File: config.mk
export PLATFORM = asap7
export DESIGN_NAME = dadda_mult_pipe
export DESIGN_NICKNAME = d
export VERILOG_FILES = /design/src/rtl/dadda_pkg.sv /design/src/rtl/dadda_tree.sv /design/src/rtl/dadda_mult_pipe.sv
export SDC_FILE = /design/constraint.sdc
export NUM_CORES = 1
export LEC_CHECK = 0
export ABC_AREA = 0
export BUFFER_PORTS_ARGS = -buffer_cell BUFx2_ASAP7_75t_R
export CORE_MARGIN = 0.75
export CORE_UTILIZATION = 25
export CORNER = BC
export DETAILED_ROUTE_END_ITERATION = 10
export PLACE_DENSITY = 0.4
export SYNTH_ARGS = -nofsm -noshare
export SYNTH_HDL_FRONTEND = slang
export SYNTH_SLANG_ARGS = --single-unit
File: constraint.sdc
# times in ps, capacitances in fF
create_clock -name clk -period 270 [get_ports clk]
set_input_delay 13.5 -clock clk [delete_from_list [all_inputs] [get_ports clk]]
set_output_delay 13.5 -clock clk [all_outputs]
set_load 1 [all_outputs]
File: src/rtl/dadda_pkg.sv
// dadda_pkg -- shared constants and helpers for the pipelined Dadda multiplier.
//   PIPE_STAGES  : register stages between operand acceptance and product output
//   prod_width   : product width derived from operand width
//   dadda_height : Dadda target-height sequence 2,3,4,6,9,13,19,28,...
//   dadda_levels : number of reduction levels needed for a given column height
package dadda_pkg;

  localparam int PIPE_STAGES = 3;

  function automatic int prod_width(input int w);
    return 2 * w;
  endfunction

  // d(0)=2, d(j+1)=floor(1.5*d(j))
  function automatic int dadda_height(input int j);
    int d;
    d = 2;
    for (int k = 0; k < j; k++) begin
      d = (d * 3) / 2;
    end
    return d;
  endfunction

  // Count of sequence entries strictly below the tallest column height;
  // each one is a reduction level.
  function automatic int dadda_levels(input int h);
    int n;
    n = 0;
    while (dadda_height(n) < h) begin
      n = n + 1;
    end
    return n;
  endfunction

endpackage

File: src/rtl/dadda_tree.sv
// dadda_tree -- combinational partial-product generation and Dadda reduction
// down to two rows of width 2*WIDTH.
//   a, b        : operands
//   signed_mode : 1 = Baugh-Wooley two's-complement partial products
//   row0, row1  : the two remaining rows; row0 + row1 (mod 2^(2*WIDTH)) = a*b
module dadda_tree
  import dadda_pkg::*;
#(
  parameter  int WIDTH = 8,
  localparam int PW    = prod_width(WIDTH)
) (
  input  logic [WIDTH-1:0] a,
  input  logic [WIDTH-1:0] b,
  input  logic             signed_mode,
  output logic [PW-1:0]    row0,
  output logic [PW-1:0]    row1
);

  localparam int MAXH = WIDTH + 1;
  localparam int NLEV = dadda_levels(WIDTH);

  // Flattened partial-product matrix: bit gi*WIDTH+gj = a[gj]&b[gi], weight gi+gj.
  // In signed mode the terms pairing exactly one MSB with a non-MSB are inverted.
  logic [WIDTH*WIDTH-1:0] w_pp;

  genvar gi, gj;
  generate
    for (gi = 0; gi < WIDTH; gi++) begin : g_row
      for (gj = 0; gj < WIDTH; gj++) begin : g_col
        if ((gi == WIDTH-1) != (gj == WIDTH-1)) begin : g_inv
          assign w_pp[gi*WIDTH+gj] = signed_mode ^ (a[gj] & b[gi]);
        end else begin : g_pos
          assign w_pp[gi*WIDTH+gj] = a[gj] & b[gi];
        end
      end
    end
  endgenerate

  // Columns are kept as packed bit stacks: push shifts a bit in at bit 0,
  // pop takes bit 0 and shifts down, so the live bits are always the low hc[c].
  always_comb begin
    logic [MAXH-1:0] cur [PW];
    logic [MAXH-1:0] nxt [PW];
    int              hc  [PW];
    int              hn  [PW];
    int              d;
    int              ex;
    logic            x, y, z;

    d    = 2;
    ex   = 0;
    x    = 1'b0;
    y    = 1'b0;
    z    = 1'b0;
    row0 = '0;
    row1 = '0;
    for (int c = 0; c < PW; c++) begin
      cur[c] = '0;
      nxt[c] = '0;
      hc[c]  = 0;
      hn[c]  = 0;
    end

    for (int i = 0; i < WIDTH; i++) begin
      for (int j = 0; j < WIDTH; j++) begin
        cur[i+j] = {cur[i+j][MAXH-2:0], w_pp[i*WIDTH+j]};
        hc[i+j]  = hc[i+j] + 1;
      end
    end

    // Baugh-Wooley correction constants at weights WIDTH and 2*WIDTH-1
    cur[WIDTH] = {cur[WIDTH][MAXH-2:0], signed_mode};
    hc[WIDTH]  = hc[WIDTH] + 1;
    cur[PW-1]  = {cur[PW-1][MAXH-2:0], signed_mode};
    hc[PW-1]   = hc[PW-1] + 1;

    for (int lv = NLEV - 1; lv >= 0; lv--) begin
      d = dadda_height(lv);
      for (int c = 0; c < PW; c++) begin
        nxt[c] = '0;
        hn[c]  = 0;
      end
      for (int c = 0; c < PW; c++) begin
        // hn[c] already counts carries arriving from column c-1 this level
        ex = hc[c] + hn[c] - d;
        for (int f = 0; f < MAXH; f++) begin
          if (ex >= 2 && hc[c] >= 3) begin
            x      = cur[c][0];
            y      = cur[c][1];
            z      = cur[c][2];
            cur[c] = cur[c] >> 3;
            hc[c]  = hc[c] - 3;
            nxt[c] = {nxt[c][MAXH-2:0], x ^ y ^ z};
            hn[c]  = hn[c] + 1;
            if (c + 1 < PW) begin
              nxt[c+1] = {nxt[c+1][MAXH-2:0], (x & y) | (x & z) | (y & z)};
              hn[c+1]  = hn[c+1] + 1;
            end
            ex = ex - 2;
          end else if (ex >= 1 && hc[c] >= 2) begin
            x      = cur[c][0];
            y      = cur[c][1];
            cur[c] = cur[c] >> 2;
            hc[c]  = hc[c] - 2;
            nxt[c] = {nxt[c][MAXH-2:0], x ^ y};
            hn[c]  = hn[c] + 1;
            if (c + 1 < PW) begin
              nxt[c+1] = {nxt[c+1][MAXH-2:0], x & y};
              hn[c+1]  = hn[c+1] + 1;
            end
            ex = ex - 1;
          end
        end
        // untouched bits pass straight through to the next level
        for (int r = 0; r < MAXH; r++) begin
          if (hc[c] > 0) begin
            nxt[c] = {nxt[c][MAXH-2:0], cur[c][0]};
            cur[c] = cur[c] >> 1;
            hc[c]  = hc[c] - 1;
            hn[c]  = hn[c] + 1;
          end
        end
      end
      for (int c = 0; c < PW; c++) begin
        cur[c] = nxt[c];
        hc[c]  = hn[c];
      end
    end

    for (int c = 0; c < PW; c++) begin
      row0[c] = (hc[c] >= 1) ? cur[c][0] : 1'b0;
      row1[c] = (hc[c] >= 2) ? cur[c][1] : 1'b0;
    end
  end

endmodule

File: src/rtl/dadda_mult_pipe.sv
// dadda_mult_pipe -- 3-stage pipelined Dadda multiplier with valid/ready flow.
//   S1 registers operands+mode, S2 registers the two Dadda rows, S3 registers
//   the final sum. Each stage advances when empty or when its successor advances.
// Ports:
//   clk, rst_n           : clock, asynchronous active-low reset
//   in_valid/in_ready    : operand handshake; in_a, in_b operands, in_signed mode
//   out_valid/out_ready  : product handshake; out_p = in_a*in_b mod 2^PROD_W
// Configuration macro DADDA_MULT_SIGNED_EN: when defined, in_signed=1 selects
// a two's-complement product; otherwise in_signed is ignored (unsigned only).
module dadda_mult_pipe
  import dadda_pkg::*;
#(
  parameter  int WIDTH  = 8,
  localparam int PROD_W = prod_width(WIDTH)
) (
  input  logic              clk,
  input  logic              rst_n,
  input  logic              in_valid,
  output logic              in_ready,
  input  logic [WIDTH-1:0]  in_a,
  input  logic [WIDTH-1:0]  in_b,
  input  logic              in_signed,
  output logic              out_valid,
  input  logic              out_ready,
  output logic [PROD_W-1:0] out_p
);

  logic              r_v1, r_v2, r_v3;
  logic [WIDTH-1:0]  r_a, r_b;
  logic              r_sgn;
  logic [PROD_W-1:0] r_row0, r_row1;
  logic [PROD_W-1:0] r_p;

  logic              w_adv1, w_adv2, w_adv3;
  logic              w_mode;
  logic [PROD_W-1:0] w_row0, w_row1;

`ifdef DADDA_MULT_SIGNED_EN
  assign w_mode = in_signed;
`else
  logic w_unused_signed;
  assign w_unused_signed = in_signed;
  assign w_mode          = 1'b0;
`endif

  // Bubble-collapsing advance chain, evaluated from the output backwards
  assign w_adv3    = !r_v3 || out_ready;
  assign w_adv2    = !r_v2 || w_adv3;
  assign w_adv1    = !r_v1 || w_adv2;
  assign in_ready  = w_adv1;
  assign out_valid = r_v3;
  assign out_p     = r_p;

  dadda_tree #(.WIDTH(WIDTH)) u_tree (
    .a           (r_a),
    .b           (r_b),
    .signed_mode (r_sgn),
    .row0        (w_row0),
    .row1        (w_row1)
  );

  always_ff @(posedge clk or negedge rst_n) begin
    if (!rst_n) begin
      r_v1  <= 1'b0;
      r_a   <= '0;
      r_b   <= '0;
      r_sgn <= 1'b0;
    end else if (w_adv1) begin
      r_v1 <= in_valid;
      if (in_valid) begin
        r_a   <= in_a;
        r_b   <= in_b;
        r_sgn <= w_mode;
      end
    end
  end

  always_ff @(posedge clk or negedge rst_n) begin
    if (!rst_n) begin
      r_v2   <= 1'b0;
      r_row0 <= '0;
      r_row1 <= '0;
    end else if (w_adv2) begin
      r_v2 <= r_v1;
      if (r_v1) begin
        r_row0 <= w_row0;
        r_row1 <= w_row1;
      end
    end
  end

  // Final carry-propagate add; the carry out of bit PROD_W-1 is dropped
  always_ff @(posedge clk or negedge rst_n) begin
    if (!rst_n) begin
      r_v3 <= 1'b0;
      r_p  <= '0;
    end else if (w_adv3) begin
      r_v3 <= r_v2;
      if (r_v2) begin
        r_p <= r_row0 + r_row1;
      end
    end
  end

endmodule

==> flow_summary_export.csv, run 1 <==
group,metric,value,unit
run_status,status,"finished with violations",
run_status,failed_checks,"negative setup slack",
setup_path,setup.worst_path.start_class,"register",
route,route.detailed.wl_per_inst,1.65,um
logic_synthesis,yosysWarnings,1,
route,post-route-drc-count,0,
logic_synthesis,synth.distinct_cells,34,
finish,layout.core_utilization,0.318,
sta,grt_setup_unrepaired,"yes",
sta,worstMarginPinSlew,94.0,ps
hold_path,hp-class,"input port to register",
sta,clock_skew,3.34,ps
power_and_ir_drop,total_switching_power,834,uW
die,fp-row-count,61,
power_and_ir_drop,vdd.ir_drop.worst,0.00397,V
setup_path,critPathCaptureType,"register",
clock_network,insertion_delay,48,ps
sta,final-hold-violation-count,0,
placed_design,numPortBuffers,37,
finish,flow.area_growth_from_synthesis,24.5,%
logic_synthesis,post_synth.cell_area_avg,0.139,um2
logic_synthesis,synth.area.top_cells,"DFFASRHQNx1_ASAP7_75t_R, NOR2x1_ASAP7_75t_R, FAx1_ASAP7_75t_R",
clock_network,htree_num_levels,3,
global_routing,grt_remaining_overflow,0,
global_routing,number_of_global_route_vias_before_repair,4474,
power_and_ir_drop,power.static_leakage,49.0,nW
power_and_ir_drop,comb_power_share,0.576,
setup_path,cp_top_family,"adder cells",
sta,finalSetupViolations,10,
die,io_pins,39,
global_routing,grt_use_total,0.0519,
power_and_ir_drop,p_clk_frac,0.131,
setup_path,most_used_cell_cp,"FAx1_ASAP7_75t_R",
route,drtPass1Iterations,4,
setup_path,worstPathArrival,331,ps
finish,final_nets,743,
die,fp.dieArea,335,um2
setup_path,path_buf_inv,1,
die,start_util,0.256,
setup_path,slowest_stage,"DFFASRHQNx1_ASAP7_75t_R",
finish,drive_above_1_share,0.440,
logic_synthesis,synthCells,507,
clock_network,clk_pin_slew,18,ps
sta,final.setup.tns,-137,ps
power_and_ir_drop,pwr-share-seq,0.293,
clock_network,numClockSinks,64,
sta,post_layout_worst_setup_margin,-27.5,ps
route,finalWirelength,1360,um
power_and_ir_drop,power_per_unit_of_standard_cell_area,24100,mW/mm2
die,coreArea,276,um2
route,drt.antenna.violating_nets,0,
clock_network,number_of_buffers_on_the_longest_clock_path,2,
sta,fmax,3360,MHz
clock_network,cts_tree,"done",
setup_path,worst-path-max-fanout,4,
logic_synthesis,post-synth-top-area-cell,"DFFASRHQNx1_ASAP7_75t_R",
logic_synthesis,yosysSeqAreaShare,0.344,
setup_path,cp.required,304,ps
clock_network,ctsRootBufferMaster,"BUFx4_ASAP7_75t_R",
logic_synthesis,cell_area_after_technology_mapping,70.5,um2
finish,antenna-diode-count,0,
sta,finalMaxSlewViolations,0,
power_and_ir_drop,p_sw_frac,0.395,
flow_run,cap_violations,0,
power_and_ir_drop,intPower,1.28,mW
setup_path,path_cells,"NOR2x2, FAx1, FAx1, FAx1, INVx1, FAx1, AND2x2, AOI21x1",
sta,finalWorstPathRequiredPeriod,298,ps
setup_path,cp_peak_stage_delay,57,ps
route,routed_via_density,5.69,
route,vias,4668,
clock_network,cts_buffers,9,
die,die-width,18.3,um
die,die_h,18.3,um
route,dr.first_iter.drc_count,116,
placed_design,place_hpwl,1070,um
placed_design,finalWeightedCongestion,0.517,
sta,slew_headroom,0.706,
logic_synthesis,synth_seq_cells,64,
global_routing,grt_pass1_wl,2250,um
setup_path,critical_path_class,"register to register",
sta,period_share,1.10,
global_routing,largest_net_degree_at_the_start_of_global_routing,38,
logic_synthesis,synth_top_area_frac,0.344,
-- worst paths after layout --
| kind | slack, ps | endpoint | from | cells after the start |
|---|---|---|---|---|
| min in group asynchronous | 4 | r_row0[6] | rst_n | 4 |
| worst min register to register | 40 | r_row0[0] | r_row0[0] | 1 |
| worst max register to register | -28 | r_row0[9] | r_b[7] | 8 |
| worst min-delay path | 2 | r_v2 | out_ready | 4 |
| worst max-delay path | -28 | r_row0[9] | r_b[7] | 8 |
| max in group asynchronous | 211 | r_row0[5] | rst_n | 5 |
-- repair_timing --
action | 4_1_cts | 5_1_grt
pin swaps | 15 | 6
setup buffers | 5 | 1
hold endpoints to repair | 50 | 0
endpoints found under the setup margin | 12 | 12
hold buffers | 55 | 0
gates resized for setup | 4 | 4
-- metrics by stage --
step                cells  hold slack (ps)  setup WS [ps]  instance area (um2)  power [mW]
floorplan             570            -3.40          -15.6                 73.9        1.67
global placement      743             28.0          -32.8                 81.2        1.82
detailed placement    743             28.2          -34.3                 81.2        1.82
CTS                   819            0.576          -30.5                 87.5        2.13
global route          820            0.510          -39.3                 87.8        2.21
finish                820             2.45          -27.5                 87.8        2.11
-- registers in the layout, summed over array words and instances, names as in the netlist --
name	count
r_row0	15
out_valid	1
r_row1	14
r_a	8
out_p	16
r_v2	1
r_b	8
r_v1	1
-- power groups by stage --
| stage | Combinational [mW] | Clock [mW] | Sequential (mW) |
|---|---|---|---|
| CTS | 1.22 | 0.284 | 0.623 |
| detailed placement | 1.19 | 0 | 0.632 |
| global route | 1.28 | 0.295 | 0.630 |
| finish | 1.22 | 0.277 | 0.618 |
| floorplan | 1.12 | 0 | 0.556 |
| global placement | 1.19 | 0 | 0.631 |
-- worst min-delay path, stage by stage --
cell	delay, ps
BUFx2_ASAP7_75t_R	10
BUFx2_ASAP7_75t_R	12
NOR2x1_ASAP7_75t_R	11
AO21x1_ASAP7_75t_R	17
-- area by class of cell --
cell class | instances | area [um2]
clock buffers | 11 | 1.27
well taps | 122 | 3.56
repair buffers | 151 | 12.4
fillers | 1362 | 188
inverters | 45 | 1.97
flip-flops and latches | 64 | 24.3
multi-input cells | 358 | 41.1
clock inverters | 5 | 0.452
tie cells | 64 | 2.80
-- routing by layer --
metal  share of wire  up-vias  routed length (um)  global-route usage
M5             0.015        0                  21              0.0116
M1                 -     1859                   -                   -
M6                 0        0                   0                   0
M3              0.49      128                 668               0.102
M7                 0        -                   0                   0
M2              0.45     2664                 605               0.127
M4             0.044       17                  60              0.0137
-- layout by cell type (no fill, tap or decap), types with 3 or more instances in the layout --
master                   count
OA21x2_ASAP7_75t_R          19
MAJx2_ASAP7_75t_R            6
XNOR2x2_ASAP7_75t_R         23
DFFASRHQNx1_ASAP7_75t_R     64
BUFx2_ASAP7_75t_R           92
AOI21x1_ASAP7_75t_R         15
OR2x2_ASAP7_75t_R           21
NAND2x1_ASAP7_75t_R         29
OR4x1_ASAP7_75t_R            3
AO21x1_ASAP7_75t_R          33
BUFx3_ASAP7_75t_R           50
OA211x2_ASAP7_75t_R          7
XOR2x2_ASAP7_75t_R          19
OAI22x1_ASAP7_75t_R          5
OR3x1_ASAP7_75t_R            9
BUFx6f_ASAP7_75t_R           9
OAI21x1_ASAP7_75t_R         12
NOR2x1_ASAP7_75t_R          71
TIEHIx1_ASAP7_75t_R         64
AOI211x1_ASAP7_75t_R         3
FAx1_ASAP7_75t_R            29
NOR2x2_ASAP7_75t_R           5
INVx1_ASAP7_75t_R           45
BUFx4_ASAP7_75t_R            9
INVx5_ASAP7_75t_R            3
AND2x2_ASAP7_75t_R          34
-- cells by family after synthesis --
logic type / synth area share
xor+xnor: 0.0956
simple gates: 0.220
fa+ha+maj: 0.0972
compound gates: 0.166
other cells: 0.000621
buf+inv: 0.0765
flops: 0.344
-- cell usage after synthesis --
library cell,instances
AOI221x1_ASAP7_75t_R,2
BUFx6f_ASAP7_75t_R,7
MAJx3_ASAP7_75t_R,1
FAx1_ASAP7_75t_R,29
NOR2x1_ASAP7_75t_R,76
AO21x1_ASAP7_75t_R,33
TIEHIx1_ASAP7_75t_R,1
MAJx2_ASAP7_75t_R,6
NAND2x1_ASAP7_75t_R,29
OAI22x1_ASAP7_75t_R,5
INVx1_ASAP7_75t_R,45
OA211x2_ASAP7_75t_R,7
AOI21x1_ASAP7_75t_R,15
OR4x1_ASAP7_75t_R,3
OR5x1_ASAP7_75t_R,1
OR3x2_ASAP7_75t_R,1
AND4x1_ASAP7_75t_R,2
AND2x2_ASAP7_75t_R,34
OR2x2_ASAP7_75t_R,21
AOI211x1_ASAP7_75t_R,3
AO221x1_ASAP7_75t_R,2
XOR2x2_ASAP7_75t_R,19
OA221x2_ASAP7_75t_R,1
AO32x1_ASAP7_75t_R,2
XNOR2x2_ASAP7_75t_R,23
DFFASRHQNx1_ASAP7_75t_R,64
OAI21x1_ASAP7_75t_R,12
OA22x2_ASAP7_75t_R,2
OR3x1_ASAP7_75t_R,9
BUFx3_ASAP7_75t_R,2
BUFx2_ASAP7_75t_R,29
OA222x2_ASAP7_75t_R,1
OA21x2_ASAP7_75t_R,19
BUFx4f_ASAP7_75t_R,1
Power figures use the tool's default switching activity.
==> run 2, diff against run 1 <==
--- a/config.mk
+++ b/config.mk
@@ -7,11 +7,12 @@
 export LEC_CHECK = 0
 export ABC_AREA = 0
 export BUFFER_PORTS_ARGS = -buffer_cell BUFx2_ASAP7_75t_R
+export CAP_MARGIN = 20
 export CORE_MARGIN = 0.75
 export CORE_UTILIZATION = 25
 export CORNER = BC
 export DETAILED_ROUTE_END_ITERATION = 10
-export PLACE_DENSITY = 0.4
+export PLACE_DENSITY = 0.39
 export SYNTH_ARGS = -nofsm -noshare
 export SYNTH_HDL_FRONTEND = slang
 export SYNTH_SLANG_ARGS = --single-unit
==> constraint.sdc (replaced) <==
# times in ps, capacitances in fF
create_clock -name clk -period 380 [get_ports clk]
set_input_delay 19 -clock clk [delete_from_list [all_inputs] [get_ports clk]]
set_output_delay 19 -clock clk [all_outputs]
set_load 1 [all_outputs]
==> run 2 against run 1 <==
The run now ends clean. Sequential share of layout area up 2.3 points. Clock power fell by 37%. Final cell count shrank 8.2%. Register-to-register slack better by 80 ps. Largest cell class unchanged. Largest power group unchanged.
==> flow_summary_export.csv, run 2 (synthesized netlist as in run 1, its figures left out) <==
group,metric,value,unit
placed_design,place_hpwl,986,um
global_routing,largest_net_degree_at_the_start_of_global_routing,43,
route,m4WireLength,42,um
route,drtPass1Iterations,3,
power_and_ir_drop,total_switching_power,570,uW
route,post-route-drc-count,0,
route,routed_via_density,5.74,
sta,final-hold-violation-count,0,
setup_path,cp.required,413,ps
power_and_ir_drop,vdd.ir_drop.worst,0.00230,V
power_and_ir_drop,p_clk_frac,0.123,
die,die_h,18.3,um
setup_path,setup.reg_to_reg.worst_slack,52,ps
sta,fmax,3050,MHz
route,drt.antenna.violating_nets,0,
clock_network,numClockSinks,64,
global_routing,number_of_global_route_vias_before_repair,4209,
finish,final_nets,676,
die,fp-row-count,61,
finish,flow.area_growth_from_synthesis,15.1,%
sta,finalMaxSlewViolations,0,
sta,grt_setup_unrepaired,"no",
finish,drive_above_1_share,0.372,
die,die-width,18.3,um
route,finalWirelength,1250,um
global_routing,grt_pass1_wl,2120,um
hold_path,hp-class,"input port to asynchronous set/reset pin",
route,wl_m3,575,um
clock_network,post_cts.repair.setup_buffers,0,
power_and_ir_drop,p_sw_frac,0.403,
flow_run,cap_violations,0,
sta,finalWorstPathRequiredPeriod,328,ps
setup_path,critical_path_class,"register to register",
placed_design,numPortBuffers,37,
placed_design,finalWeightedCongestion,0.521,
setup_path,worst-path-max-fanout,10,
die,io_pins,39,
sta,final.setup.tns,0,ps
finish,layout.core_utilization,0.294,
clock_network,cts_tree,"done",
sta,slew_headroom,0.450,
global_routing,grt_use_total,0.0490,
clock_network,cts_buffers,9,
power_and_ir_drop,power_per_unit_of_standard_cell_area,17400,mW/mm2
route,vias,4319,
run_status,status,"finished, final reports clean",
route,wirelength_m2,607,um
global_routing,grt_remaining_overflow,0,
route,dr.first_iter.drc_count,98,
sta,worstMarginPinSlew,176,ps
sta,clock_skew,2.82,ps
power_and_ir_drop,intPower,844,uW
clock_network,clk_pin_slew,18,ps
clock_network,cts_resized,0,
sta,hold-worst-slack,0.148,ps
finish,antenna-diode-count,0,
sta,finalSetupViolations,0,
power_and_ir_drop,comb_power_share,0.554,
clock_network,insertion_delay,47,ps
clock_network,cts_hold_buffers,36,
finish,num-fill-cells,1325,
clock_network,htree_num_levels,3,
setup_path,critPathCaptureType,"register",
die,coreArea,276,um2
clock_network,number_of_buffers_on_the_longest_clock_path,2,
route,route.detailed.wl_per_inst,1.66,um
setup_path,setup.worst_path.start_class,"register",
setup_path,worstPathArrival,361,ps
die,fp.dieArea,335,um2
sta,period_share,0.863,
die,start_util,0.256,
finish,largest_register_ffs,16,
clock_network,ctsRootBufferMaster,"BUFx4_ASAP7_75t_R",
power_and_ir_drop,pwr-share-seq,0.322,
power_and_ir_drop,power.static_leakage,43.5,nW
finish,most-common-layout-cells,"NOR2x1_ASAP7_75t_R, BUFx2_ASAP7_75t_R, DFFASRHQNx1_ASAP7_75t_R, TIEHIx1_ASAP7_75t_R, INVx1_ASAP7_75t_R",
==> run 2: worst max-delay path: stages, from the launching register on <==
cell                     delay, ps
DFFASRHQNx1_ASAP7_75t_R         75
NOR2x1_ASAP7_75t_R              20
FAx1_ASAP7_75t_R                46
FAx1_ASAP7_75t_R                56
FAx1_ASAP7_75t_R                44
INVx1_ASAP7_75t_R               14
FAx1_ASAP7_75t_R                28
AND2x2_ASAP7_75t_R              19
AOI21x1_ASAP7_75t_R              9
==> run 2: final timing paths <==
check                          start         to  depth (start not counted)
max                           r_a[3]  r_row0[9]                          8
min                            rst_n  out_p[13]                          2
max reg2reg                   r_a[3]  r_row0[9]                          8
min reg2reg                r_row0[0]  r_row0[0]                          1
max in group asynchronous      rst_n  r_row0[7]                          3
min in group clk             in_a[6]     r_a[6]                          4
==> run 2: metrics by stage <==
step | instance area, um2 | total power, mW | worst slack, ps | instances
finish | 81.2 | 1.41 | 52.0 | 753
global route | 81.2 | 1.48 | 34.5 | 753
CTS | 81.2 | 1.43 | 47.0 | 753
detailed placement | 77.0 | 1.25 | 49.6 | 701
global placement | 77.0 | 1.25 | 51.2 | 701
floorplan | 73.2 | 1.18 | 79.6 | 570
==> run 2: final cells by class <==
cell class | instances | area, um2 | share of cell area
Sequential cell | 64 | 24.3 | 0.299
Clock inverter | 4 | 0.365 | 0.00449
Clock buffer | 12 | 1.14 | 0.0140
Tie cell | 64 | 2.80 | 0.0345
Tap cell | 122 | 3.56 | 0.0438
Inverter | 45 | 1.97 | 0.0243
Timing Repair Buffer | 84 | 6.28 | 0.0774
Multi-Input combinational cell | 358 | 40.8 | 0.503
==> run 2: layer usage <==
layer | GRT usage | part of all wire | vias to the layer above
M1 | - | - | 1724
M2 | 0.124 | 0.49 | 2474
M3 | 0.0902 | 0.46 | 101
M4 | 0.0136 | 0.034 | 20
M5 | 0.0129 | 0.020 | 0
M6 | 0 | 0 | 0
M7 | 0 | 0 | -
==> run 2: power groups by stage <==
stage	sequential (mW)	combinational [mW]	clock, mW
2_1_floorplan	0.394	0.786	0
3_3_place_gp	0.464	0.782	0
3_5_place_dp	0.464	0.785	0
4_1_cts	0.458	0.793	0.180
5_1_grt	0.465	0.828	0.190
6_report	0.456	0.784	0.175
==> run 3, diff against run 2 <==
--- a/config.mk
+++ b/config.mk
@@ -13,6 +13,9 @@
 export CORNER = BC
 export DETAILED_ROUTE_END_ITERATION = 10
 export PLACE_DENSITY = 0.39
+export RECOVER_POWER = 100
 export SYNTH_ARGS = -nofsm -noshare
 export SYNTH_HDL_FRONTEND = slang
+export SYNTH_HIERARCHICAL = 1
+export SYNTH_MINIMUM_KEEP_SIZE = 0
 export SYNTH_SLANG_ARGS = --single-unit
==> run 3 against run 2 <==
Utilization decreased by 0.72 points. Register-to-register slack got worse by 8 ps. First-iteration DRC count increased by 45%. Highest routed layer unchanged. Die area increased by 9.6%. Setup slack got worse by 7.7 ps. Sequential power increased by 2%. Count of clock-buffer cells in the layout increased by 3.
==> flow_summary_export.csv, run 3 <==
group,metric,value,unit
run_status,status,"finished, final reports clean",
logic_synthesis,synthArstFlopShare,1.00,
power_and_ir_drop,vdd.ir_drop.worst,0.00263,V
power_and_ir_drop,power_per_unit_of_standard_cell_area,17900,mW/mm2
flow_run,cap_violations,0,
route,m4WireLength,64,um
global_routing,grt_use_total,0.0485,
finish,drive_above_1_share,0.346,
setup_path,critPathCaptureType,"register",
finish,final_nets,751,
route,route.detailed.wl_per_inst,1.63,um
setup_path,worstPathArrival,369,ps
clock_network,ctsRootBufferMaster,"BUFx4_ASAP7_75t_R",
sta,finalSetupViolations,0,
clock_network,numClockSinks,67,
power_and_ir_drop,total_switching_power,639,uW
die,coreArea,309,um2
global_routing,grt_remaining_overflow,0,
power_and_ir_drop,pwr-share-seq,0.292,
setup_path,path_cells,"INVx1, AND2x2, XNOR2x2, FAx1, FAx1, FAx1, INVx1, FAx1, AO21x1",
die,fp.dieArea,367,um2
logic_synthesis,post_synth.cell_area_avg,0.135,um2
placed_design,place_hpwl,1040,um
finish,ff_latch_area,25.4,um2
route,wirelength_m2,618,um
route,routed_via_density,5.61,
die,io_pins,39,
logic_synthesis,most_instantiated_library_cell_after_synthesis,"INVx1_ASAP7_75t_R",
placed_design,numPortBuffers,37,
logic_synthesis,yosysWarnings,33,
setup_path,most_used_cell_cp,"FAx1_ASAP7_75t_R",
placed_design,finalWeightedCongestion,0.531,
logic_synthesis,synth.area.top_cells,"DFFASRHQNx1_ASAP7_75t_R, FAx1_ASAP7_75t_R, NOR2x1_ASAP7_75t_R",
setup_path,path_buf_inv,2,
power_and_ir_drop,comb_power_share,0.567,
route,drt.antenna.violating_nets,0,
sta,fmax,2980,MHz
route,dr.first_iter.drc_count,142,
placed_design,postPlaceCellArea,84.2,um2
route,post-route-drc-count,0,
clock_network,clk_pin_slew,18,ps
logic_synthesis,post-synth-top-area-cell,"DFFASRHQNx1_ASAP7_75t_R",
setup_path,slowest_stage,"FAx1_ASAP7_75t_R",
finish,most-common-layout-cells,"INVx1_ASAP7_75t_R, BUFx2_ASAP7_75t_R, DFFASRHQNx1_ASAP7_75t_R, TIEHIx1_ASAP7_75t_R, NOR2x1_ASAP7_75t_R",
power_and_ir_drop,power.static_leakage,49.4,nW
logic_synthesis,yosysSeqAreaShare,0.326,
clock_network,number_of_buffers_on_the_longest_clock_path,2,
sta,clock_skew,3.25,ps
hold_path,hp-class,"input port to register",
finish,flow.area_growth_from_synthesis,13.9,%
finish,multi_input_comb_area,45.4,um2
logic_synthesis,netlist_top_cells_count,"INVx1_ASAP7_75t_R, DFFASRHQNx1_ASAP7_75t_R, NOR2x1_ASAP7_75t_R",
route,wl_m3,649,um
clock_network,htree_num_levels,3,
setup_path,cp.required,413,ps
finish,antenna-diode-count,0,
setup_path,cp_peak_stage_delay,55,ps
global_routing,largest_net_degree_at_the_start_of_global_routing,68,
logic_synthesis,cell_area_after_technology_mapping,77.9,um2
power_and_ir_drop,intPower,953,uW
global_routing,grt_pass1_wl,2280,um
die,fp-row-count,65,
sta,final-hold-violation-count,0,
sta,period_share,0.884,
clock_network,insertion_delay,48,ps
die,die-width,19.2,um
die,start_util,0.252,
sta,finalMaxSlewViolations,0,
sta,finalWorstPathRequiredPeriod,336,ps
clock_network,cts_buffers,9,
finish,layout.core_utilization,0.287,
route,finalWirelength,1350,um
sta,final.setup.tns,0,ps
logic_synthesis,synth_top_area_frac,0.326,
sta,worstMarginPinSlew,235,ps
clock_network,cts_tree,"done",
setup_path,setup.worst_path.start_class,"register",
clock_network,post_cts.repair.setup_buffers,0,
finish,num-fill-cells,1483,
die,die_h,19.2,um
route,vias,4654,
sta,grt_setup_unrepaired,"no",
finish,layout_commonest_cell,"INVx1_ASAP7_75t_R",
logic_synthesis,synthCells,579,
setup_path,setup.reg_to_reg.worst_slack,44,ps
global_routing,number_of_global_route_vias_before_repair,4585,
power_and_ir_drop,p_clk_frac,0.141,
sta,slew_headroom,0.266,
logic_synthesis,ys_dominant_reg_cell,"DFFASRHQNx1_ASAP7_75t_R",
sta,post_layout_worst_setup_margin,44.3,ps
route,drtPass1Iterations,3,
logic_synthesis,synth_seq_cells,67,
setup_path,worst-path-max-fanout,8,
placed_design,dp_slack,45.1,ps
setup_path,critical_path_class,"register to register",
logic_synthesis,synth.distinct_cells,42,
setup_path,cp_top_family,"adder cells",
power_and_ir_drop,p_sw_frac,0.401,
finish,finished_layout_cell_area,88.7,um2
[run 3: layout make-up]
cell class / count / share of cell area
Clock buffer: 15 / 0.0224
Inverter: 80 / 0.0394
Multi-Input combinational cell: 391 / 0.512
Sequential cell: 67 / 0.286
Tap cell: 130 / 0.0427
Tie cell: 71 / 0.0350
Timing Repair Buffer: 76 / 0.0626
[run 3: tightest hold or removal path, stage by stage]
cell,delay (ps)
BUFx2_ASAP7_75t_R,10
BUFx2_ASAP7_75t_R,13
OR3x1_ASAP7_75t_R,15
NAND2x1_ASAP7_75t_R,7
[run 3: what timing repair did]
action / 4_1_cts / 5_1_grt
hold buffers: 37 / 0
endpoints found under the setup margin: 0 / 0
gates resized for setup: 0 / 0
endpoints found under the hold margin: 19 / 0
[run 3: logic make-up after synthesis]
kind of cell               count (synthesis)  synth area share
AOI/OAI and AO/OA                         95             0.131
DFF                                       67             0.326
other                                      3           0.00168
buffers and inverters                    118            0.0889
and+or+nand+nor                          198             0.233
adders and majority gates                 43             0.104
xor gates and xnor gates                  55             0.115
[run 3: power by group through the flow]
stage               Clock (mW)  Sequential, mW  Combinational, mW
floorplan                    0           0.446              0.838
finish                   0.224           0.466              0.902
global route             0.239           0.475              0.953
CTS                      0.230           0.467              0.913
global placement             0           0.472              0.900
detailed placement           0           0.473              0.904
[run 3: routing by layer]
metal  track usage  up-vias  share of wire
M1               -     1866              -
M2           0.118     2632           0.46
M4          0.0130       18          0.047
M6               0        0              0
M5          0.0113        0          0.015
M7               0        -              0
M3          0.0944      138           0.48
[run 3: path summary, 6_finish.rpt]
path / cells past startpoint / from / end
setup / recovery: 9 / r_b[7] / r_row0[9]
hold reg to reg: 1 / r_v1 / r_v2
hold / removal: 4 / out_ready / r_v2
min in group asynchronous: 1 / rst_n / out_p[2]
max in group asynchronous: 1 / rst_n / r_a[6]
setup reg to reg: 9 / r_b[7] / r_row0[9]
[run 3: per-stage QoR]
step | power, mW | hold slack (ps) | cells
2_1_floorplan | 1.28 | 2.10 | 647
3_3_place_gp | 1.37 | 29.5 | 778
3_5_place_dp | 1.38 | 29.9 | 778
4_1_cts | 1.61 | 1.70 | 830
5_1_grt | 1.67 | 1.70 | 830
6_report | 1.59 | 3.24 | 830
